==> config.mk <==
export PLATFORM = ihp-sg13g2
export DESIGN_NAME = f2h_bridge_master_flat
export DESIGN_NICKNAME = d
export VERILOG_FILES = /design/src/rtl/f2h_bridge_pkg.sv /design/src/rtl/f2h_bridge_master_if.sv /design/src/rtl/f2h_bridge_master_wait_timer.sv /design/src/rtl/f2h_bridge_master.sv /design/src/flat_wrapper.sv
export SDC_FILE = /design/constraint.sdc
export NUM_CORES = 1
export LEC_CHECK = 0
export BUFFER_PORTS_ARGS = -buffer_cell sg13g2_buf_2
export CAP_MARGIN = 0
export CORE_MARGIN = 20
export CORE_UTILIZATION = 50
export DETAILED_ROUTE_END_ITERATION = 6
export HOLD_SLACK_MARGIN = 0.02
export PLACE_DENSITY = 0.86
export REMOVE_ABC_BUFFERS = 1
export SYNTH_ARGS = -nofsm -noshare
export SYNTH_HDL_FRONTEND = slang
export SYNTH_HIERARCHICAL = 1
export SYNTH_SLANG_ARGS = --single-unit
==> constraint.sdc <==
create_clock -name i_clk -period 3.8 [get_ports i_clk]
set_input_delay 0.19 -clock i_clk [delete_from_list [all_inputs] [get_ports i_clk]]
set_output_delay 0.19 -clock i_clk [all_outputs]
set_load 0.1 [all_outputs]
==> src/rtl/f2h_bridge_pkg.sv <==
// f2h_bridge_pkg: shared types and helpers for the
// fabric-to-HPS Avalon-MM bridge master.
package f2h_bridge_pkg;

  typedef enum logic [2:0] {
    IDLE      = 3'd0,
    WRITE     = 3'd1,
    READ_CMD  = 3'd2,
    READ_WAIT = 3'd3,
    RESP      = 3'd4
  } f2h_state_t;

  function automatic int unsigned byte_count(
    input int unsigned dw
  );
    return dw / 8;
  endfunction

  // Clears the byte-offset bits of a bus-word address.
  function automatic logic [63:0] align_mask(
    input int unsigned dw
  );
    return ~(64'(byte_count(dw)) - 64'd1);
  endfunction

endpackage

==> src/rtl/f2h_bridge_master_if.sv <==
// f2h_bridge_master_if: fabric command/response
// handshakes plus the Avalon-MM initiator bus.
interface f2h_bridge_master_if #(
  parameter int ADDRWIDTH = 10,
  parameter int DATAWIDTH = 64
);

  logic                   cmd_valid;
  logic                   cmd_ready;
  logic                   cmd_write;
  logic [ADDRWIDTH-1:0]   cmd_address;
  logic [DATAWIDTH-1:0]   cmd_writedata;
  logic [DATAWIDTH/8-1:0] cmd_byteenable;

  logic                   rsp_valid;
  logic                   rsp_ready;
  logic [DATAWIDTH-1:0]   rsp_readdata;
  logic                   rsp_error;

  logic [ADDRWIDTH-1:0]   address;
  logic                   read;
  logic                   write;
  logic [DATAWIDTH-1:0]   writedata;
  logic [DATAWIDTH/8-1:0] byteenable;
  logic                   burstcount;
  logic [DATAWIDTH-1:0]   readdata;
  logic                   readdatavalid;
  logic                   waitrequest;

  modport master (
    input  cmd_valid, cmd_write,
    input  cmd_address, cmd_writedata,
    input  cmd_byteenable, rsp_ready,
    input  readdata, readdatavalid,
    input  waitrequest,
    output cmd_ready, rsp_valid,
    output rsp_readdata, rsp_error,
    output address, read, write,
    output writedata, byteenable,
    output burstcount
  );

  modport slave (
    output cmd_valid, cmd_write,
    output cmd_address, cmd_writedata,
    output cmd_byteenable, rsp_ready,
    output readdata, readdatavalid,
    output waitrequest,
    input  cmd_ready, rsp_valid,
    input  rsp_readdata, rsp_error,
    input  address, read, write,
    input  writedata, byteenable,
    input  burstcount
  );

endinterface

==> src/rtl/f2h_bridge_master_wait_timer.sv <==
// wait_timer: saturating stall counter; expired marks
// the configured limit (limit 0 never expires).
module wait_timer #(
  parameter int TIMEOUT_CYCLES = 1024
) (
  input  logic clk,
  input  logic rst_n,
  input  logic clear,
  input  logic enable,
  output logic expired
);

  localparam bit ON = TIMEOUT_CYCLES > 0;
  localparam int W =
    ON ? $clog2(TIMEOUT_CYCLES + 1) : 1;
  localparam logic [W-1:0] TOP =
    ON ? W'(TIMEOUT_CYCLES) : '1;

  logic [W-1:0] count;

  // Count stalled cycles, holding at the top value.
  always_ff @(posedge clk or negedge rst_n) begin
    if (!rst_n) begin
      count <= '0;
    end else if (clear) begin
      count <= '0;
    end else if (enable && count != TOP) begin
      count <= count + W'(1);
    end
  end

  assign expired = ON && (count == TOP);

endmodule

==> src/rtl/f2h_bridge_master.sv <==
// f2h_bridge_master: one fabric command becomes one
// single-beat Avalon-MM access and one response.
module f2h_bridge_master
  import f2h_bridge_pkg::*;
#(
  parameter int ADDRWIDTH      = 10,
  parameter int DATAWIDTH      = 64,
  parameter int TIMEOUT_CYCLES = 1024
) (
  input logic i_clk,
  input logic i_arstn,
  f2h_bridge_master_if.master bus
);

  localparam int BEW =
    int'(byte_count(DATAWIDTH));
  localparam logic [ADDRWIDTH-1:0] AMASK =
    ADDRWIDTH'(align_mask(DATAWIDTH));

  f2h_state_t state;

  logic                 cmd_ready;
  logic                 rsp_valid;
  logic                 rsp_error;
  logic [DATAWIDTH-1:0] rsp_data;
  logic                 rd;
  logic                 wr;
  logic [ADDRWIDTH-1:0] addr;
  logic [DATAWIDTH-1:0] wdata;
  logic [BEW-1:0]       be;

  logic accept;
  logic phase;
  logic clear;
  logic expired;

  assign accept = cmd_ready && bus.cmd_valid;

  assign phase = (state == WRITE)
              || (state == READ_CMD)
              || (state == READ_WAIT);

  // Restart the stall budget on every phase entry.
  assign clear = accept
              || ((state == READ_CMD)
                  && !bus.waitrequest
                  && !bus.readdatavalid);

  wait_timer #(
    .TIMEOUT_CYCLES(TIMEOUT_CYCLES)
  ) u_timer (
    .clk    (i_clk),
    .rst_n  (i_arstn),
    .clear  (clear),
    .enable (phase),
    .expired(expired)
  );

  // Sequence command, Avalon access and response.
  always_ff @(posedge i_clk or negedge i_arstn) begin
    if (!i_arstn) begin
      state     <= IDLE;
      cmd_ready <= 1'b0;
      rsp_valid <= 1'b0;
      rsp_error <= 1'b0;
      rsp_data  <= '0;
      rd        <= 1'b0;
      wr        <= 1'b0;
      addr      <= '0;
      wdata     <= '0;
      be        <= '0;
    end else begin
      unique case (state)
        IDLE: begin
          if (accept) begin
            cmd_ready <= 1'b0;
            addr      <= bus.cmd_address & AMASK;
            wdata     <= bus.cmd_writedata;
            be        <= bus.cmd_byteenable;
            rsp_data  <= '0;
            rsp_error <= 1'b0;
            if (bus.cmd_write) begin
              wr    <= 1'b1;
              state <= WRITE;
            end else begin
              rd    <= 1'b1;
              state <= READ_CMD;
            end
          end else begin
            cmd_ready <= 1'b1;
          end
        end
        WRITE: begin
          if (!bus.waitrequest) begin
            wr        <= 1'b0;
            rsp_valid <= 1'b1;
            state     <= RESP;
          end else if (expired) begin
            wr        <= 1'b0;
            rsp_error <= 1'b1;
            rsp_valid <= 1'b1;
            state     <= RESP;
          end
        end
        READ_CMD: begin
          if (!bus.waitrequest) begin
            rd <= 1'b0;
            if (bus.readdatavalid) begin
              rsp_data  <= bus.readdata;
              rsp_valid <= 1'b1;
              state     <= RESP;
            end else begin
              state <= READ_WAIT;
            end
          end else if (expired) begin
            rd        <= 1'b0;
            rsp_error <= 1'b1;
            rsp_valid <= 1'b1;
            state     <= RESP;
          end
        end
        READ_WAIT: begin
          if (bus.readdatavalid) begin
            rsp_data  <= bus.readdata;
            rsp_valid <= 1'b1;
            state     <= RESP;
          end else if (expired) begin
            rsp_error <= 1'b1;
            rsp_valid <= 1'b1;
            state     <= RESP;
          end
        end
        RESP: begin
          if (bus.rsp_ready) begin
            rsp_valid <= 1'b0;
            cmd_ready <= 1'b1;
            state     <= IDLE;
          end
        end
        default: begin
          state     <= IDLE;
          rd        <= 1'b0;
          wr        <= 1'b0;
          rsp_valid <= 1'b0;
          cmd_ready <= 1'b0;
        end
      endcase
    end
  end

  assign bus.cmd_ready    = cmd_ready;
  assign bus.rsp_valid    = rsp_valid;
  assign bus.rsp_error    = rsp_error;
  assign bus.rsp_readdata = rsp_data;
  assign bus.address      = addr;
  assign bus.read         = rd;
  assign bus.write        = wr;
  assign bus.writedata    = wdata;
  assign bus.byteenable   = be;
  assign bus.burstcount   = 1'b1;

endmodule

==> src/flat_wrapper.sv <==
// flat-port wrapper written by rule: the top's interface ports become plain ports
module f2h_bridge_master_flat import f2h_bridge_pkg::*;
#(
  parameter int ADDRWIDTH      = 10,
  parameter int DATAWIDTH      = 64,
  parameter int TIMEOUT_CYCLES = 1024
)
  (i_clk, i_arstn, bus_cmd_valid, bus_cmd_write, bus_cmd_address, bus_cmd_writedata, bus_cmd_byteenable, bus_rsp_ready, bus_readdata, bus_readdatavalid, bus_waitrequest, bus_cmd_ready, bus_rsp_valid, bus_rsp_readdata, bus_rsp_error, bus_address, bus_read, bus_write, bus_writedata, bus_byteenable, bus_burstcount);
  f2h_bridge_master_if #(.ADDRWIDTH(ADDRWIDTH), .DATAWIDTH(DATAWIDTH)) bus_i ();
  input logic i_clk;
  input logic i_arstn;
  input wire logic [$bits(bus_i.cmd_valid)-1:0] bus_cmd_valid;
  input wire logic [$bits(bus_i.cmd_write)-1:0] bus_cmd_write;
  input wire logic [$bits(bus_i.cmd_address)-1:0] bus_cmd_address;
  input wire logic [$bits(bus_i.cmd_writedata)-1:0] bus_cmd_writedata;
  input wire logic [$bits(bus_i.cmd_byteenable)-1:0] bus_cmd_byteenable;
  input wire logic [$bits(bus_i.rsp_ready)-1:0] bus_rsp_ready;
  input wire logic [$bits(bus_i.readdata)-1:0] bus_readdata;
  input wire logic [$bits(bus_i.readdatavalid)-1:0] bus_readdatavalid;
  input wire logic [$bits(bus_i.waitrequest)-1:0] bus_waitrequest;
  output wire logic [$bits(bus_i.cmd_ready)-1:0] bus_cmd_ready;
  output wire logic [$bits(bus_i.rsp_valid)-1:0] bus_rsp_valid;
  output wire logic [$bits(bus_i.rsp_readdata)-1:0] bus_rsp_readdata;
  output wire logic [$bits(bus_i.rsp_error)-1:0] bus_rsp_error;
  output wire logic [$bits(bus_i.address)-1:0] bus_address;
  output wire logic [$bits(bus_i.read)-1:0] bus_read;
  output wire logic [$bits(bus_i.write)-1:0] bus_write;
  output wire logic [$bits(bus_i.writedata)-1:0] bus_writedata;
  output wire logic [$bits(bus_i.byteenable)-1:0] bus_byteenable;
  output wire logic [$bits(bus_i.burstcount)-1:0] bus_burstcount;
  assign bus_i.cmd_valid = bus_cmd_valid;
  assign bus_i.cmd_write = bus_cmd_write;
  assign bus_i.cmd_address = bus_cmd_address;
  assign bus_i.cmd_writedata = bus_cmd_writedata;
  assign bus_i.cmd_byteenable = bus_cmd_byteenable;
  assign bus_i.rsp_ready = bus_rsp_ready;
  assign bus_i.readdata = bus_readdata;
  assign bus_i.readdatavalid = bus_readdatavalid;
  assign bus_i.waitrequest = bus_waitrequest;
  assign bus_cmd_ready = bus_i.cmd_ready;
  assign bus_rsp_valid = bus_i.rsp_valid;
  assign bus_rsp_readdata = bus_i.rsp_readdata;
  assign bus_rsp_error = bus_i.rsp_error;
  assign bus_address = bus_i.address;
  assign bus_read = bus_i.read;
  assign bus_write = bus_i.write;
  assign bus_writedata = bus_i.writedata;
  assign bus_byteenable = bus_i.byteenable;
  assign bus_burstcount = bus_i.burstcount;
  f2h_bridge_master #(.ADDRWIDTH(ADDRWIDTH), .DATAWIDTH(DATAWIDTH), .TIMEOUT_CYCLES(TIMEOUT_CYCLES)) u_core (.i_clk(i_clk), .i_arstn(i_arstn), .bus(bus_i));
endmodule
==> ihp-sg13g2_excerpts/config.mk <==
# From ihp-sg13g2/config.mk (excerpt)
# The design's config.mk overrides what is set with ?=.
export DONT_USE_CELLS += \
sg13g2_lgcp_1 \
sg13g2_sighold \
sg13g2_slgcp_1 \
sg13g2_dfrbp_2
export IO_PLACER_V ?= Metal2
export IO_PLACER_H ?= Metal3
export CORE_MARGIN ?= 17.5
export PLACE_DENSITY ?= 0.65
export MIN_ROUTING_LAYER    ?= Metal2
export MAX_ROUTING_LAYER    ?= Metal5
==> ihp-sg13g2_excerpts/tech.lef <==
# From ihp-sg13g2/lef/sg13g2_tech.lef (excerpt)
LAYER Metal1
  TYPE ROUTING ;
  DIRECTION HORIZONTAL ;
  PITCH 0.42 ;
  WIDTH 0.16 ;
END Metal1
LAYER Metal2
  TYPE ROUTING ;
  DIRECTION VERTICAL ;
  PITCH 0.48 ;
  WIDTH 0.20 ;
END Metal2
LAYER Metal3
  TYPE ROUTING ;
  DIRECTION HORIZONTAL ;
  PITCH 0.42 ;
  WIDTH 0.20 ;
END Metal3
LAYER Metal4
  TYPE ROUTING ;
  DIRECTION VERTICAL ;
  PITCH 0.48 ;
  WIDTH 0.20 ;
END Metal4
LAYER Metal5
  TYPE ROUTING ;
  DIRECTION HORIZONTAL ;
  PITCH 0.42 ;
  WIDTH 0.20 ;
END Metal5
# From ihp-sg13g2/lef/sg13g2_stdcell.lef (excerpt)
SITE CoreSite
  CLASS CORE ;
  SIZE 0.48 BY 3.78 ;
END CoreSite
==> ihp-sg13g2_excerpts/setRC.tcl <==
# From ihp-sg13g2/setRC.tcl (excerpt)
# kohm/um and pF/um, for estimates until the routed wires are extracted.
set_layer_rc -layer Metal2 -resistance 2.53519E-03 -capacitance 1.69121E-04
set_layer_rc -layer Metal3 -resistance 1.54329E-03 -capacitance 1.82832E-04
set_layer_rc -layer Metal4 -resistance 6.31424E-04 -capacitance 1.66454E-04
set_layer_rc -layer Metal5 -resistance 6.84051E-04 -capacitance 8.57431E-05
set_wire_rc -signal -resistance 2.07259E-03 -capacitance 1.73072E-04
set_wire_rc -clock -resistance 2.48603E-03 -capacitance 1.44812E-04
==> ihp-sg13g2_excerpts/cells.lib <==
/* Excerpt of the cell library that the flow read, with its values unchanged. It holds, for a
   selection of cell families, the type with the most instances after synthesis of run 1. It also
   covers part of the worst setup path after synthesis of run 1. Delay tables are given for some
   arcs of that path, cut to the rows and columns near its slews and loads. Where several tables fit
   an arc's edges, the slowest sets its delay; tables that set no delay on this path are left out.
   The other tables are samples, cut to their first index points. Everything else is left out. */
/* ihp-sg13g2/lib/sg13g2_stdcell_typ_1p20V_25C.lib */
library (sg13g2_stdcell_typ_1p20V_25C) {
  delay_model : table_lookup;
  capacitive_load_unit (1,pf);
  leakage_power_unit : "1pW";
  time_unit : "1ns";
  voltage_unit : "1V";
  nom_temperature : 25;
  nom_voltage : 1.2;
  operating_conditions (sg13g2_stdcell_typ_1p20V_25C) {
    process : 1;
    temperature : 25;
    voltage : 1.2;
  }
  power_lut_template (POWER_7x7ds1) {
    variable_1 : input_transition_time;
    variable_2 : total_output_net_capacitance;
  }
  lu_table_template (TIMING_DELAY_7x7ds1) {
    variable_1 : input_net_transition;
    variable_2 : total_output_net_capacitance;
  }
  power_lut_template (passive_POWER_7x1ds1) {
    variable_1 : input_transition_time;
  }
  cell (sg13g2_and2_1) {
    area : 9.072;
    cell_leakage_power : 137.61;
    pin (X) {
      direction : "output";
      function : "(A*B)";
      max_capacitance : 0.3;
    }
    pin (A) {
      direction : "input";
      capacitance : 0.00254256;
    }
    pin (B) {
      direction : "input";
      capacitance : 0.00253612;
    }
  }
  cell (sg13g2_buf_8) {
    area : 23.5872;
    cell_leakage_power : 692.69;
    pin (X) {
      direction : "output";
      function : "A";
      max_capacitance : 2.4;
      timing () {
        related_pin : "A";
        timing_sense : positive_unate;
        timing_type : combinational;
        cell_rise (TIMING_DELAY_7x7ds1) {
          index_1 ("0.0186, 0.0966");
          index_2 ("0.001, 0.1872");
          values ( \
            "0.0558704, 0.128711", \
            "0.0936785, 0.167695" \
          );
        }
      }
    }
    pin (A) {
      direction : "input";
      capacitance : 0.00856578;
    }
  }
  cell (sg13g2_dfrbpq_1) {
    area : 48.9888;
    cell_leakage_power : 510.516;
    pin (Q) {
      direction : "output";
      function : "IQ";
      max_capacitance : 0.3;
    }
    pin (CLK) {
      direction : "input";
      capacitance : 0.00276968;
      internal_power () {
        rise_power (passive_POWER_7x1ds1) {
          index_1 ("0.0186, 0.0966, 0.174");
          values ( \
            "0.0110468, 0.0106605, 0.0106869" \
          );
        }
      }
    }
    pin (D) {
      direction : "input";
      capacitance : 0.00141962;
    }
    pin (RESET_B) {
      direction : "input";
      capacitance : 0.00508666;
    }
    ff (IQ,IQN) {
      clear : "RESET_B'";
      clocked_on : "CLK";
      next_state : "D";
    }
  }
  cell (sg13g2_mux2_1) {
    area : 18.144;
    cell_leakage_power : 246.339;
    pin (X) {
      direction : "output";
      function : "(!S*A0)+(S*A1)";
      max_capacitance : 0.3;
      timing () {
        related_pin : "S";
        timing_sense : negative_unate;
        timing_type : combinational;
        when : "(A0 * !A1)";
        cell_fall (TIMING_DELAY_7x7ds1) {
          index_1 ("0.0186, 0.0966, 0.174");
          index_2 ("0.001, 0.0234");
          values ( \
            "0.138607, 0.204684", \
            "0.171992, 0.237997", \
            "0.193266, 0.259153" \
          );
        }
      }
      internal_power () {
        related_pin : "S";
        rise_power (POWER_7x7ds1) {
          index_1 ("0.0186, 0.0966");
          index_2 ("0.001, 0.0234, 0.039");
          values ( \
            "0.00907677, 0.00945737, 0.00948487", \
            "0.00898543, 0.00934673, 0.00940513" \
          );
        }
      }
    }
    pin (A0) {
      direction : "input";
      capacitance : 0.00278055;
    }
    pin (A1) {
      direction : "input";
      capacitance : 0.00288461;
    }
    pin (S) {
      direction : "input";
      capacitance : 0.00505031;
    }
  }
  cell (sg13g2_nand3b_1) {
    area : 12.7008;
    pin (Y) {
      direction : "output";
      function : "!(!A_N*B*C)";
      max_capacitance : 0.3;
      timing () {
        related_pin : "B";
        timing_sense : negative_unate;
        timing_type : combinational;
        cell_fall (TIMING_DELAY_7x7ds1) {
          index_1 ("0.3294, 0.6408, 1.263");
          index_2 ("0.001, 0.0234");
          values ( \
            "0.121287, 0.31072", \
            "0.153734, 0.397579", \
            "0.200712, 0.527741" \
          );
        }
      }
    }
    pin (A_N) {
      direction : "input";
      capacitance : 0.00222256;
    }
    pin (B) {
      direction : "input";
      capacitance : 0.00297309;
    }
    pin (C) {
      direction : "input";
      capacitance : 0.00298984;
    }
  }
  cell (sg13g2_nor2_1) {
    area : 7.2576;
    cell_leakage_power : 82.9235;
    pin (Y) {
      direction : "output";
      function : "!(A+B)";
      max_capacitance : 0.3;
    }
    pin (A) {
      direction : "input";
      capacitance : 0.00304068;
    }
    pin (B) {
      direction : "input";
      capacitance : 0.00291906;
    }
  }
  cell (sg13g2_nor2_2) {
    area : 10.8864;
    pin (Y) {
      direction : "output";
      function : "!(A+B)";
      max_capacitance : 0.3;
      timing () {
        related_pin : "B";
        timing_sense : negative_unate;
        timing_type : combinational;
        cell_rise (TIMING_DELAY_7x7ds1) {
          index_1 ("0.0186, 0.0966, 0.174");
          index_2 ("0.001, 0.0234");
          values ( \
            "0.0310609, 0.0993172", \
            "0.0515849, 0.133242", \
            "0.062146, 0.161613" \
          );
        }
      }
    }
    pin (A) {
      direction : "input";
      capacitance : 0.00580332;
    }
    pin (B) {
      direction : "input";
      capacitance : 0.00560432;
    }
  }
}
**Word-level counts from Yosys, hierarchy flattened**

Cells that the tools add are included.

- Bits in registers: 162
- Bits in latches: 0
- RAM bits: 0
- Bits in read-only memories: 0
- Bits of input ports: 153
- Output and inout port bits: 152
- Word-level logic and storage cells: 95
- Memories kept: 0

- Add/subtract/negate cells: 1
- $mul: 0
- Div/mod/pow operators: 0
- Magnitude comparators: 0
- Eq/ne operators: 16
- Shift-type cells: 0
- Mux-type cells: 38
- Bitwise operators: 4
- Reductions and logical operators: 25

Operators by type and width:

| cell | count |
|---|---|
| 64-bit 2-to-1 mux | 3 |
| 64-bit case mux with 3 select lines | 1 |
| 11-bit 2-to-1 mux | 2 |
| 3-bit 2-to-1 mux | 7 |
| 1-bit 2-to-1 mux | 18 |
| 3-bit case mux with 5 select lines | 1 |
| 1-bit case mux with 3 select lines | 4 |
| 4-bit AND reduction | 3 |
| 11-bit by 1-bit adder with 11-bit output, second input constant | 1 |
| 11-bit equality test, second input constant | 1 |
| 11-bit != test, second input constant | 1 |
| 2-bit != test, second input constant | 5 |
| 3-bit OR reduction | 3 |
| 3-bit by 2-bit equality test with 1-bit output, second input constant | 2 |
| 3-bit by 2-bit != test with 1-bit output, second input constant | 2 |
| 2-bit AND reduction | 3 |
| 3-bit AND reduction | 2 |
| 3-bit nonzero test | 2 |
| 1-bit case mux with 5 select lines | 1 |
| 1-bit logical AND | 4 |
| 2-bit by 1-bit != test with 1-bit output, second input constant | 2 |
| 1-bit inverter | 4 |
| 3-bit by 1-bit equality test with 1-bit output, second input constant | 1 |
| 3-bit equality test, second input constant | 1 |
| 7 further kinds | 10 |

**Depth between registers and ports, before layout**

Gate-level depths: netlist of run 1.

- Word-level depth: 6
- Gate-level depth with buffers: 8

**Modules after synthesis**

Netlist of run 1, hierarchy kept.

By module, submodules not included:

| module | times used | cells an instance | area an instance (um2) | sequential area each (um2) |
|---|---|---|---|---|
| f2h_bridge_master | 1 | 444 | 11597.6 | 7397.3 |
| wait_timer | 1 | 57 | 988.8 | 538.9 |

**Least setup slack after synthesis of run 1**

No wires, ideal clock.

- Path kind: reg-to-reg
- From: register u_core.cmd_ready, in the netlist u_core/bus.cmd_ready
- To: register u_core.rsp_data[10], in the netlist u_core/bus.rsp_readdata[10]
- Arrival time: 1.213 ns
- Required time: 3.674 ns
- Slack: 2.461 ns
- Stages on the path, launching flop included: 7
- Path buffers: 2
- Path through: dfrbpq_1 > nand3b_1 > nor2_2 > a21o_1 > buf_8 > buf_8 > mux2_1

- Cells in the longest elaborated chain, start to end: 3

Ends and longest elaborated chain:

| what | line | source |
|---|---|---|
| start: declaration | f2h_bridge_master.sv:22 | `logic cmd_ready;` |
| start signal: assignment | f2h_bridge_master.sv:63 | `cmd_ready <= 1'b0;` |
| start signal: assignment | f2h_bridge_master.sv:76 | `cmd_ready <= 1'b0;` |
| start signal: assignment | f2h_bridge_master.sv:90 | `cmd_ready <= 1'b1;` |
| 1-bit logical AND | f2h_bridge_master.sv:37 | `assign accept = cmd_ready && bus.cmd_valid;` |
| 2-bit by 1-bit != test with 1-bit output (no source line) | - |  |
| 3-bit AND reduction (no source line) | - |  |
| end signal: assignment | f2h_bridge_master.sv:109 | `rsp_data <= bus.readdata;` |
| end signal: assignment | f2h_bridge_master.sv:124 | `rsp_data <= bus.readdata;` |
| end: declaration | f2h_bridge_master.sv:25 | `logic [DATAWIDTH-1:0] rsp_data;` |

Every way passes these cells.
A chain may end at the register's enable or synchronous reset.

**Worst setup path in the final report of run 1**

- From: register u_core.state[0]
- To: register u_core.wdata[14], in the netlist u_core/bus.writedata[14]

- Cells in the longest elaborated chain, start to end: 2

Ends and longest elaborated chain:

| what | line | source |
|---|---|---|
| start: declaration | f2h_bridge_master.sv:20 | `f2h_state_t state;` |
| start signal: assignment | f2h_bridge_master.sv:62 | `state <= IDLE;` |
| start signal: assignment | f2h_bridge_master.sv:84 | `state <= WRITE;` |
| start signal: assignment | f2h_bridge_master.sv:87 | `state <= READ_CMD;` |
| 3-bit zero test | f2h_bridge_master.sv:73 | `unique case (state)` |
| 2-bit AND reduction (no source line) | - |  |
| end signal: assignment | f2h_bridge_master.sv:78 | `wdata <= bus.cmd_writedata;` |
| end: declaration | f2h_bridge_master.sv:29 | `logic [DATAWIDTH-1:0] wdata;` |

Every way passes these cells.

**Cells and area after synthesis of run 1, for the excerpt's cell types**

Cells by type:

| library cell | count | area of all instances (um2) |
|---|---|---|
| dfrbpq_1 | 162 | 7936.2 |
| mux2_1 | 145 | 2630.9 |
| and2_1 | 67 | 607.8 |
| nor2_1 | 20 | 145.2 |
| buf_8 | 16 | 377.4 |
| nand3b_1 | 1 | 12.7 |
| nor2_2 | 1 | 10.9 |
| types not in the excerpt (23) | 89 | 865.4 |
| all cells | 501 | 12586.5 |

**Cell delays on the worst setup path before layout of run 1**

No wires, ideal clock.

- Path kind: reg-to-reg
- Launch clock arrival: 0.0000 ns

Arc by arc:

| library cell | timing arc | edge in and out | input slew (ns) | load (pF) | cell delay (ns) | arrival at the output (ns) |
|---|---|---|---|---|---|---|
| dfrbpq_1 | CLK->Q | rise->rise | 0.0000 | 0.1119 | 0.4580 | 0.4580 |
| nand3b_1 | B->Y | rise->fall | 0.4579 | 0.0112 | 0.2307 | 0.6887 |
| nor2_2 | B->Y | fall->rise | 0.1712 | 0.0066 | 0.0863 | 0.7750 |
| a21o_1 | B1->X | rise->rise | 0.0708 | 0.0087 | 0.0988 | 0.8738 |
| buf_8 | A->X | rise->rise | 0.0505 | 0.0726 | 0.0995 | 0.9734 |
| buf_8 | A->X | rise->rise | 0.0501 | 0.0510 | 0.0908 | 1.0642 |
| mux2_1 | S->X | rise->fall | 0.0397 | 0.0014 | 0.1489 | 1.2131 |

- Arrival time: 1.2131 ns
- Required time: 3.6740 ns
- Slack: 2.4609 ns

==> results of run 1 <==
cells by family (layout without fill, tap and decap cells):
logic type	count (synthesis)	after routing
other	2	4
flip-flops	162	162
AND/OR/NAND/NOR	124	124
XOR/XNOR	10	10
AO/OA/AOI/OAI	20	20
multiplexers	145	145
buffers and inverters	38	495
power groups by stage:
stage | Combinational (mW) | Clock, mW | Sequential [mW]
3_3_place_gp | 4.26 | 0 | 3.62
4_1_cts | 4.35 | 1.81 | 3.64
6_report | 4.38 | 1.81 | 3.65
3_5_place_dp | 4.30 | 0 | 3.64
2_1_floorplan | 0.985 | 0 | 6.11
5_1_grt | 4.51 | 1.89 | 3.70
cell usage after synthesis (2+ instances only):
| master | instances |
|---|---|
| buf_8 | 16 |
| nand2_1 | 7 |
| a21o_1 | 3 |
| xnor2_1 | 6 |
| nor2_1 | 20 |
| xor2_1 | 4 |
| mux2_1 | 145 |
| inv_1 | 6 |
| o21ai_1 | 5 |
| nor3_1 | 4 |
| nor4_1 | 6 |
| buf_4 | 3 |
| buf_2 | 2 |
| and4_1 | 2 |
| nand2b_1 | 5 |
| and2_1 | 67 |
| dfrbpq_1 | 162 |
| nand3_1 | 3 |
| or2_1 | 2 |
| a21oi_1 | 10 |
| nor2b_1 | 4 |
| buf_1 | 11 |
metrics by stage:
step	power, mW	area [sq um]	utilization, %	setup WS (ps)	std cells
floorplan	7.10	12100	-	145	471
global placement	7.88	15200	62.0	1920	828
detailed placement	7.93	15200	62.0	1870	828
CTS	9.80	18000	73.2	1860	955
global route	10.1	18000	73.5	1690	960
finish	9.83	18000	73.5	1840	960
flip-flops by register name, summed over array words and instances (netlist names):
register and count:
u_core/bus.read 1, u_core/bus.byteenable 8, u_core/bus.address 7, u_core/bus.cmd_ready 1, u_core/u_timer/count 11, u_core/bus.write 1, u_core/state 3, u_core/bus.rsp_readdata 64
u_core/bus.rsp_valid 1, u_core/bus.rsp_error 1, u_core/bus.writedata 64
final cells by class:
class | count | area (sq um)
Clock buffer | 49 | 1500
Clock inverter | 2 | 10.9
Fill cell | 910 | 6500
Inverter | 6 | 32.7
Multi-Input combinational cell | 299 | 4080
Sequential cell | 162 | 7940
Tie cell | 4 | 29.0
Timing Repair Buffer | 438 | 4450
routing by layer:
metal   track usage (%)  wire length, um  up-vias
Metal5                0                7        -
Metal4                0              289        2
Metal3             18.0            15200       72
Metal2             25.1            16400     2527
Metal1                -                -     2759
what timing repair did:
action	4_1_cts	5_1_grt
hold buffers	76	5
hold endpoints to repair	76	5
resized for setup	0	0
worst max-delay path by stage:
| stage | from | endpoint | slack, ps | depth (start not counted) |
|---|---|---|---|---|
| after floorplan | u_core/bus.cmd_ready | u_core/bus.rsp_readdata[0] | 140 | 4 |
| after global placement | u_core/state[0] | u_core/bus.writedata[14] | 1920 | 7 |
| after detailed placement | u_core/state[0] | u_core/bus.writedata[31] | 1870 | 7 |
| after CTS | u_core/state[0] | u_core/bus.writedata[31] | 1860 | 7 |
| after global routing | u_core/state[0] | u_core/bus.writedata[14] | 1690 | 7 |
| final | u_core/state[0] | u_core/bus.writedata[14] | 1840 | 7 |
critical path, delay by kind of cell, from the launching register on:
kind                   cells  cell delay [ps]
flip-flops                 1              200
buffers and inverters      4             1040
AND/OR/NAND/NOR            2              360
multiplexers               1              230
==> impl_metrics.tcl, run 1 <==
set metrics [dict create \
    whs_ps 69.3 \
    tns_ps 0 \
    ant_nets 0 \
    portBuffers 297 \
    n_antenna_cell 0 \
    avgSynthCellArea_sq_um 25.1 \
    yosys.area_share.simple_pct 8.81 \
    clk_pin_slew_ps 30 \
    synth_cells 501 \
    hp-class "input pin to register" \
    drc 0 \
    synth_comb_area_leader "multiplexers" \
    setup_violations 0 \
    antenna_found_initial 0 \
    worstHoldEndpoint "u_core/state[1]" \
    vias 5360 \
    drtIter0Drc 242 \
    p_leak_nw 597 \
    finalClockSkew_ps 12.5 \
    grt_first_pass_wirelength_um 46100 \
    min_from "bus_readdatavalid" \
    routedWlPerCell_um 33.2 \
    die_x_um 199 \
    ios 305 \
    overflow 0 \
    fmax_mhz 510 \
    final_common_cell "buf_2" \
    synth_ff_type "dfrbpq_1" \
    cap_violations 0 \
    cpMostUsedCell "buf_1" \
    p_clk_share_pct 18.4 \
    netSwitchingFraction_pct 41.5 \
    p_switching_mw 4.08 \
    post-route-min-period_ps 1960 \
    power_density_nw_per_um2 544 \
    ys_seq_area_share_pct 63.1 \
    end_kind "register" \
    synth_cell_types 30 \
    fp-row-count 41 \
    cts_sinks 162 \
    r2r_end "u_core/bus.writedata[14]" \
    p_seq_share_pct 37.1 \
    synth_compound_area_share_pct 1.59 \
    crit_arrival_ps 2200 \
    vias_per_cell 5.58 \
    core_area_sq_um 24500 \
    drive_above_1_share_pct 36.1 \
    startpoint_type "register" \
    drv_fanout 1 \
    violations "max-fanout violations" \
    critical_path.max_stage_delay_ps 270 \
    path_cells "or2_1 > nor2_2 > buf_1 > buf_1 > buf_1 > buf_1 > mux2_1" \
    die_h_um 199 \
    syn_area_sq_um 12600 \
    reg2reg_from "u_core/state[0]" \
    track_usage_pct 10.6 \
    synthXorXnorAreaFrac_pct 1.15 \
    path_max_fanout 8 \
    clock-root-buffer "buf_8" \
    crit_type "register to register" \
    fin_crit_sh_pct 51.6 \
    hold_path_depth 4 \
    dp_hpwl_um 22600 \
    slew_headroom_pct 89.8 \
    finalMaxSlewViolations 0 \
    synth_top_cell_area_share_pct 63.1 \
    num_tap_cells 0 \
    finalHoldViolCount 0 \
    ys.warnings.count 5 \
    status "finished, violations left" \
    p_int_mw 5.75 \
    gp_congestion 0.636 \
    synthMuxAreaShare_pct 20.9 \
    power.share.combinational_pct 44.5 \
    synthToLayoutAreaGrowth_pct 43.4 \
    ctsLongestPathBuffers 3 \
    clkLatencyLatePin_ps 370 \
    cts_buffers 49 \
    die_area_sq_um 39500 \
    synthTopCellsByArea "dfrbpq_1 (63%), mux2_1 (21%), and2_1 (4.8%), buf_8 (3.0%), nor2_1 (1.2%)" \
    cts_tree "built" \
    peakVddDrop_uv 4750 \
    required_ps 4040 \
    postCtsSetupRepairBufs 0 \
    drt_wl_total_um 31900 \
    drtPass1Iterations 4 \
    grt_start_max_net_pins 17 \
    rsz0062_at_grt "false" \
    worst-r2r-setup-slack_ps 1840 \
    final_cell_mix "buf_2 (297), dfrbpq_1 (162), mux2_1 (145)" \
    start_util_pct 51.3 \
    reg2reg_depth 7 \
    slowest_stage "buf_1" \
    ys_seq_elements 162 \
    nets 1113 \
    grt_pass1_vias 5863 \
    worst_pin_slew_ps 255 \
    synth_area_leader_cell "dfrbpq_1" \
    h-tree-depth 5 \
]
Power figures use the tool's default switching activity.
==> run 2: changes to the inputs <==
--- a/config.mk
+++ b/config.mk
@@ -8,10 +8,10 @@
 export BUFFER_PORTS_ARGS = -buffer_cell sg13g2_buf_2
 export CAP_MARGIN = 0
 export CORE_MARGIN = 20
-export CORE_UTILIZATION = 50
+export CORE_UTILIZATION = 49
 export DETAILED_ROUTE_END_ITERATION = 6
 export HOLD_SLACK_MARGIN = 0.02
-export PLACE_DENSITY = 0.86
+export PLACE_DENSITY = 0.84
 export REMOVE_ABC_BUFFERS = 1
 export SYNTH_ARGS = -nofsm -noshare
 export SYNTH_HDL_FRONTEND = slang
==> constraint.sdc (replaced) <==
create_clock -name i_clk -period 1.83 [get_ports i_clk]
set_input_delay 0.0915 -clock i_clk [delete_from_list [all_inputs] [get_ports i_clk]]
set_output_delay 0.0915 -clock i_clk [all_outputs]
set_load 0.1 [all_outputs]
==> impl_metrics.tcl, run 2 (synthesis gave the netlist of run 1 again) <==
set metrics [dict create \
    die_x_um 200 \
    peakVddDrop_uv 10000 \
    h-tree-depth 5 \
    post-route-min-period_ps 1520 \
    path_cells "nand3b_1 > nor2_2 > buf_4 > buf_1 > buf_1 > mux2_1" \
    drt_wl_total_um 38000 \
    fillers 823 \
    required_ps 2080 \
    cap_violations 0 \
    rsz0062_at_grt "false" \
    ant_nets 0 \
    grt_first_pass_wirelength_um 53800 \
    fmax_mhz 657 \
    drc 0 \
    cts_tree "built" \
    nets 1197 \
    track_usage_pct 12.3 \
    vias 6306 \
    cts_buffers 49 \
    drv_fanout 1 \
    final_area_sq_um 19300 \
    fin_crit_sh_pct 83.2 \
    p_seq_share_pct 36.8 \
    finalClockSkew_ps 7.88 \
    p_int_mw 12.1 \
    dp_hpwl_um 24500 \
    finalMaxSlewViolations 0 \
    num_tap_cells 0 \
    dp_cells 845 \
    metal3WireLength_um 15300 \
    tns_ps 0 \
    drive_above_1_share_pct 33.9 \
    place_area_sq_um 15400 \
    crit_type "register to register" \
    clk_pin_slew_ps 30 \
    clkLatencyLatePin_ps 370 \
    stdcell_count 1044 \
    final_common_cell "buf_2" \
    setup_violations 0 \
    antenna_found_initial 0 \
    slew_headroom_pct 84.7 \
    p_switching_mw 8.82 \
    portBuffers 297 \
    cp_top_family "buffers and inverters" \
    power_density_nw_per_um2 1080 \
    grt_pass1_vias 6300 \
    ios 305 \
    cts_sinks 162 \
    gp_congestion 0.605 \
    die_h_um 200 \
    wl_metal4_um 1680 \
    critical_path.max_stage_delay_ps 280 \
    vias_per_cell 6.04 \
    status "finished, violations left" \
    die_area_sq_um 40100 \
    clock-root-buffer "buf_8" \
    p_clk_share_pct 18.3 \
    crit_buf_inv 3 \
    core_area_sq_um 24800 \
    startpoint_type "register" \
    grt_start_max_net_pins 17 \
    final_cell_mix "buf_2 (303), dfrbpq_1 (162), dlygate4sd3_1 (148)" \
    netSwitchingFraction_pct 42.2 \
    overflow 0 \
    synthToLayoutAreaGrowth_pct 53.2 \
    finalHoldViolCount 0 \
    worst_pin_slew_ps 384 \
    power.share.combinational_pct 44.9 \
    start_util_pct 50.8 \
    p_leak_nw 564 \
    crit_arrival_ps 1770 \
    drt-metal2-wl_um 21000 \
    drtPass1Iterations 5 \
    hp-class "input pin to register" \
    drtIter0Drc 490 \
    path_max_fanout 8 \
    cpMostUsedCell "buf_1" \
    fp-row-count 41 \
    end_kind "register" \
    ctsLongestPathBuffers 3 \
    violations "max-fanout violations" \
    slowest_stage "buf_1" \
    routedWlPerCell_um 36.4 \
    power_mw 20.9 \
    n_antenna_cell 0 \
]
==> run 2: through the flow <==
stage / util [%] / setup slack, ps / hold WS, ps
CTS: 77.9 / 344 / 38.5
floorplan: - / -1830 / 189
finish: 77.9 / 308 / 53.7
global route: 77.9 / 183 / 27.5
detailed placement: 62.0 / 342 / 278
global placement: 61.9 / 435 / 281
==> run 2: path summary, 6_finish.rpt <==
path                            startpoint                          end  slack [ps]  cells after the start
max                        u_core/state[2]      u_core/bus.writedata[2]         310                      6
max reg2reg                u_core/state[2]      u_core/bus.writedata[2]         310                      6
min in group asynchronous          i_arstn  u_core/bus.rsp_readdata[47]         350                      2
min reg2reg                u_core/bus.read              u_core/bus.read         300                      2
max in group asynchronous          i_arstn     u_core/bus.writedata[12]         750                      5
min                          bus_cmd_valid      u_core/u_timer/count[0]          50                      3
==> run 2: power groups by stage <==
stage | Sequential [mW] | Combinational (mW) | Clock [mW]
floorplan | 12.7 | 2.04 | 0
global placement | 7.54 | 8.88 | 0
detailed placement | 7.61 | 8.98 | 0
CTS | 7.61 | 9.23 | 3.79
global route | 7.78 | 9.63 | 4.00
finish | 7.68 | 9.38 | 3.82
==> run 2: what timing repair did <==
action,CTS,global route
setup buffers,0,0
gates resized for setup,0,0
hold buffers,148,0
endpoints found under the hold margin,152,0
endpoints found under the setup margin,0,0
==> run 2: metal layers <==
metal	vias up	global-route usage, %	part of all wire (%)
Metal1	2929	-	-
Metal4	9	0.668	4.4
Metal2	3096	33.6	55
Metal5	-	0	0.17
Metal3	272	17.0	40
==> run 2: cell type report <==
type	instances	area (sq um)	share of cell area, %
Clock buffer	49	1500	7.80
Clock inverter	2	10.9	0.0564
Inverter	6	32.7	0.169
Multi-Input combinational cell	299	4080	21.2
Sequential cell	162	7940	41.2
Tie cell	4	29.0	0.151
Timing Repair Buffer	522	5690	29.5
==> run 2: worst reg2reg max path: stages (launching register included) <==
cell      delay (ps)
dfrbpq_1         220
nand3b_1         190
nor2_2           150
buf_4            150
buf_1            180
buf_1            280
mux2_1           230
==> run 3: changes to the inputs <==
--- a/config.mk
+++ b/config.mk
@@ -8,10 +8,10 @@
 export BUFFER_PORTS_ARGS = -buffer_cell sg13g2_buf_2
 export CAP_MARGIN = 0
 export CORE_MARGIN = 20
-export CORE_UTILIZATION = 49
+export CORE_UTILIZATION = 45
 export DETAILED_ROUTE_END_ITERATION = 6
 export HOLD_SLACK_MARGIN = 0.02
-export PLACE_DENSITY = 0.84
+export PLACE_DENSITY = 0.82
 export REMOVE_ABC_BUFFERS = 1
 export SYNTH_ARGS = -nofsm -noshare
 export SYNTH_HDL_FRONTEND = slang
==> constraint.sdc (replaced) <==
create_clock -name i_clk -period 1.2 [get_ports i_clk]
set_input_delay 0.06 -clock i_clk [delete_from_list [all_inputs] [get_ports i_clk]]
set_output_delay 0.06 -clock i_clk [all_outputs]
set_load 0.1 [all_outputs]
==> impl_metrics.tcl, run 3 (synthesis gave the netlist of run 1 again) <==
set metrics [dict create \
    synthToLayoutAreaGrowth_pct 57.4 \
    r2r_end "u_core/bus.rsp_readdata[11]" \
    power_density_nw_per_um2 1630 \
    fmax_mhz 844 \
    ctsLongestPathBuffers 3 \
    routedWlPerCell_um 37.0 \
    fp-row-count 43 \
    die_x_um 207 \
    nets 1211 \
    die_area_sq_um 42900 \
    worstSetupStartpoint "u_core/state[0]" \
    n_antenna_cell 0 \
    path_cells "or2_1 > buf_1 > nor2_2 > a21o_2 > buf_8 > buf_8 > mux2_1" \
    die_h_um 207 \
    core_area_sq_um 27200 \
    p_switching_mw 13.4 \
    drv_fanout 1 \
    netSwitchingFraction_pct 41.7 \
    drtIter0Drc 419 \
    gp_congestion 0.640 \
    ios 305 \
    antenna_found_initial 0 \
    final_common_cell "buf_2" \
    grt_first_pass_wirelength_um 54400 \
    dp_hpwl_um 23400 \
    p_clk_share_pct 17.9 \
    crit_type "register to register" \
    drt_wl_total_um 39100 \
    power.share.combinational_pct 46.0 \
    clkLatencyLatePin_ps 370 \
    critical_path.max_stage_delay_ps 200 \
    fin_crit_sh_pct 98.8 \
    start_util_pct 46.4 \
    required_ps 1440 \
    worst-r2r-setup-slack_ps 10 \
    final_cell_mix "buf_2 (314), dfrbpq_1 (159), dlygate4sd3_1 (149)" \
    cts_sinks 162 \
    violations "max-fanout violations" \
    slew_headroom_pct 89.0 \
    hp-class "input pin to register" \
    cts_tree "built" \
    p_seq_share_pct 36.1 \
    reg2reg_depth 7 \
    worstSetupEndpoint "u_core/bus.rsp_readdata[11]" \
    finalHoldViolCount 0 \
    final_util_pct 73.0 \
    drtPass1Iterations 4 \
    portBuffers 297 \
    fillers 969 \
    finalClockSkew_ps 7.19 \
    worst_pin_slew_ps 275 \
    startpoint_type "register" \
    overflow 0 \
    cap_violations 0 \
    rsz0062_at_grt "true" \
    peakVddDrop_uv 28700 \
    setup_violations 0 \
    reg2reg_from "u_core/state[0]" \
    vias 6283 \
    cts_buffers 49 \
    whs_ps 249 \
    num_tap_cells 0 \
    clk_pin_slew_ps 30 \
    path_max_fanout 8 \
    drive_above_1_share_pct 37.6 \
    grt_start_max_net_pins 17 \
    finalMaxSlewViolations 0 \
    p_int_mw 18.8 \
    crit_arrival_ps 1420 \
    post-route-min-period_ps 1190 \
    ant_nets 0 \
    end_kind "register" \
    p_leak_nw 697 \
    status "finished, violations left" \
    drc 0 \
    vias_per_cell 5.94 \
    clock-root-buffer "buf_8" \
    cpMostUsedCell "buf_8" \
    track_usage_pct 11.6 \
    h-tree-depth 5 \
    slowest_stage "dfrbpq_2" \
    grt_pass1_vias 6641 \
]
## run 3: worst min path at each step
| stage | slack, ps | endpoint | start | cells after the start |
|---|---|---|---|---|
| final | 250 | u_core/bus.writedata[26] | bus_cmd_writedata[26] | 3 |
| after global routing | 230 | u_core/bus.writedata[27] | bus_cmd_writedata[27] | 3 |
| after CTS | 210 | u_core/bus.address[7] | bus_cmd_address[7] | 3 |
| after detailed placement | 250 | u_core/bus.writedata[43] | bus_cmd_writedata[43] | 2 |
| after global placement | 250 | u_core/bus.byteenable[6] | bus_cmd_byteenable[6] | 2 |
| after floorplan | 160 | u_core/bus.address[3] | i_arstn | 0 |
## run 3: critical path, delay by kind of cell (launching register included)
| family | cells | cell delay (ps) |
|---|---|---|
| AOI/OAI and AO/OA | 1 | 140 |
| DFF | 1 | 200 |
| buffers and inverters | 3 | 290 |
| muxes | 1 | 190 |
| and+or+nand+nor | 2 | 220 |
## run 3: per-layer routing
| layer | wire, um | vias to the layer above | track usage (%) |
|---|---|---|---|
| Metal1 | - | 2963 | - |
| Metal2 | 20400 | 3066 | 29.2 |
| Metal3 | 16700 | 250 | 17.5 |
| Metal4 | 1980 | 4 | 1.14 |
| Metal5 | 28 | - | 0 |
## run 3: power by group through the flow
stage,Clock [mW],Sequential (mW),Combinational [mW]
4_1_cts,5.73,11.5,14.3
3_3_place_gp,0,11.5,13.9
6_report,5.78,11.6,14.8
2_1_floorplan,0,19.3,3.11
5_1_grt,6.04,11.8,15.3
3_5_place_dp,0,11.5,14.0
## run 3: through the flow
step	setup slack (ps)	area, sq um	instances	setup TNS [ps]	total power, mW
3_3_place_gp	48.6	15700	853	0	25.4
4_1_cts	15.8	19600	1054	0	31.6
2_1_floorplan	-2460	12100	471	-261990	22.4
5_1_grt	-45.9	19800	1058	-195	33.1
6_report	14.9	19800	1058	0	32.3
3_5_place_dp	-4.51	15700	854	-4.51	25.5
## run 3: cell type report
| cell class | count | area [sq um] | area share (%) |
|---|---|---|---|
| inverters | 6 | 32.7 | 0.165 |
| multi-input cells | 299 | 4140 | 20.9 |
| clock buffers | 49 | 1500 | 7.59 |
| repair buffers | 536 | 6160 | 31.1 |
| flip-flops and latches | 162 | 7940 | 40.1 |
| clock inverters | 2 | 10.9 | 0.0549 |
| tie cells | 4 | 29.0 | 0.147 |
## run 3: repair_timing
action                                  4_1_cts  5_1_grt
pin swaps                                     1        3
endpoints found under the hold margin       155        0
gates resized for setup                       1       28
hold buffers                                149        0
setup buffers                                 0        4
gates cloned                                  0        0
endpoints found under the setup margin        3      134
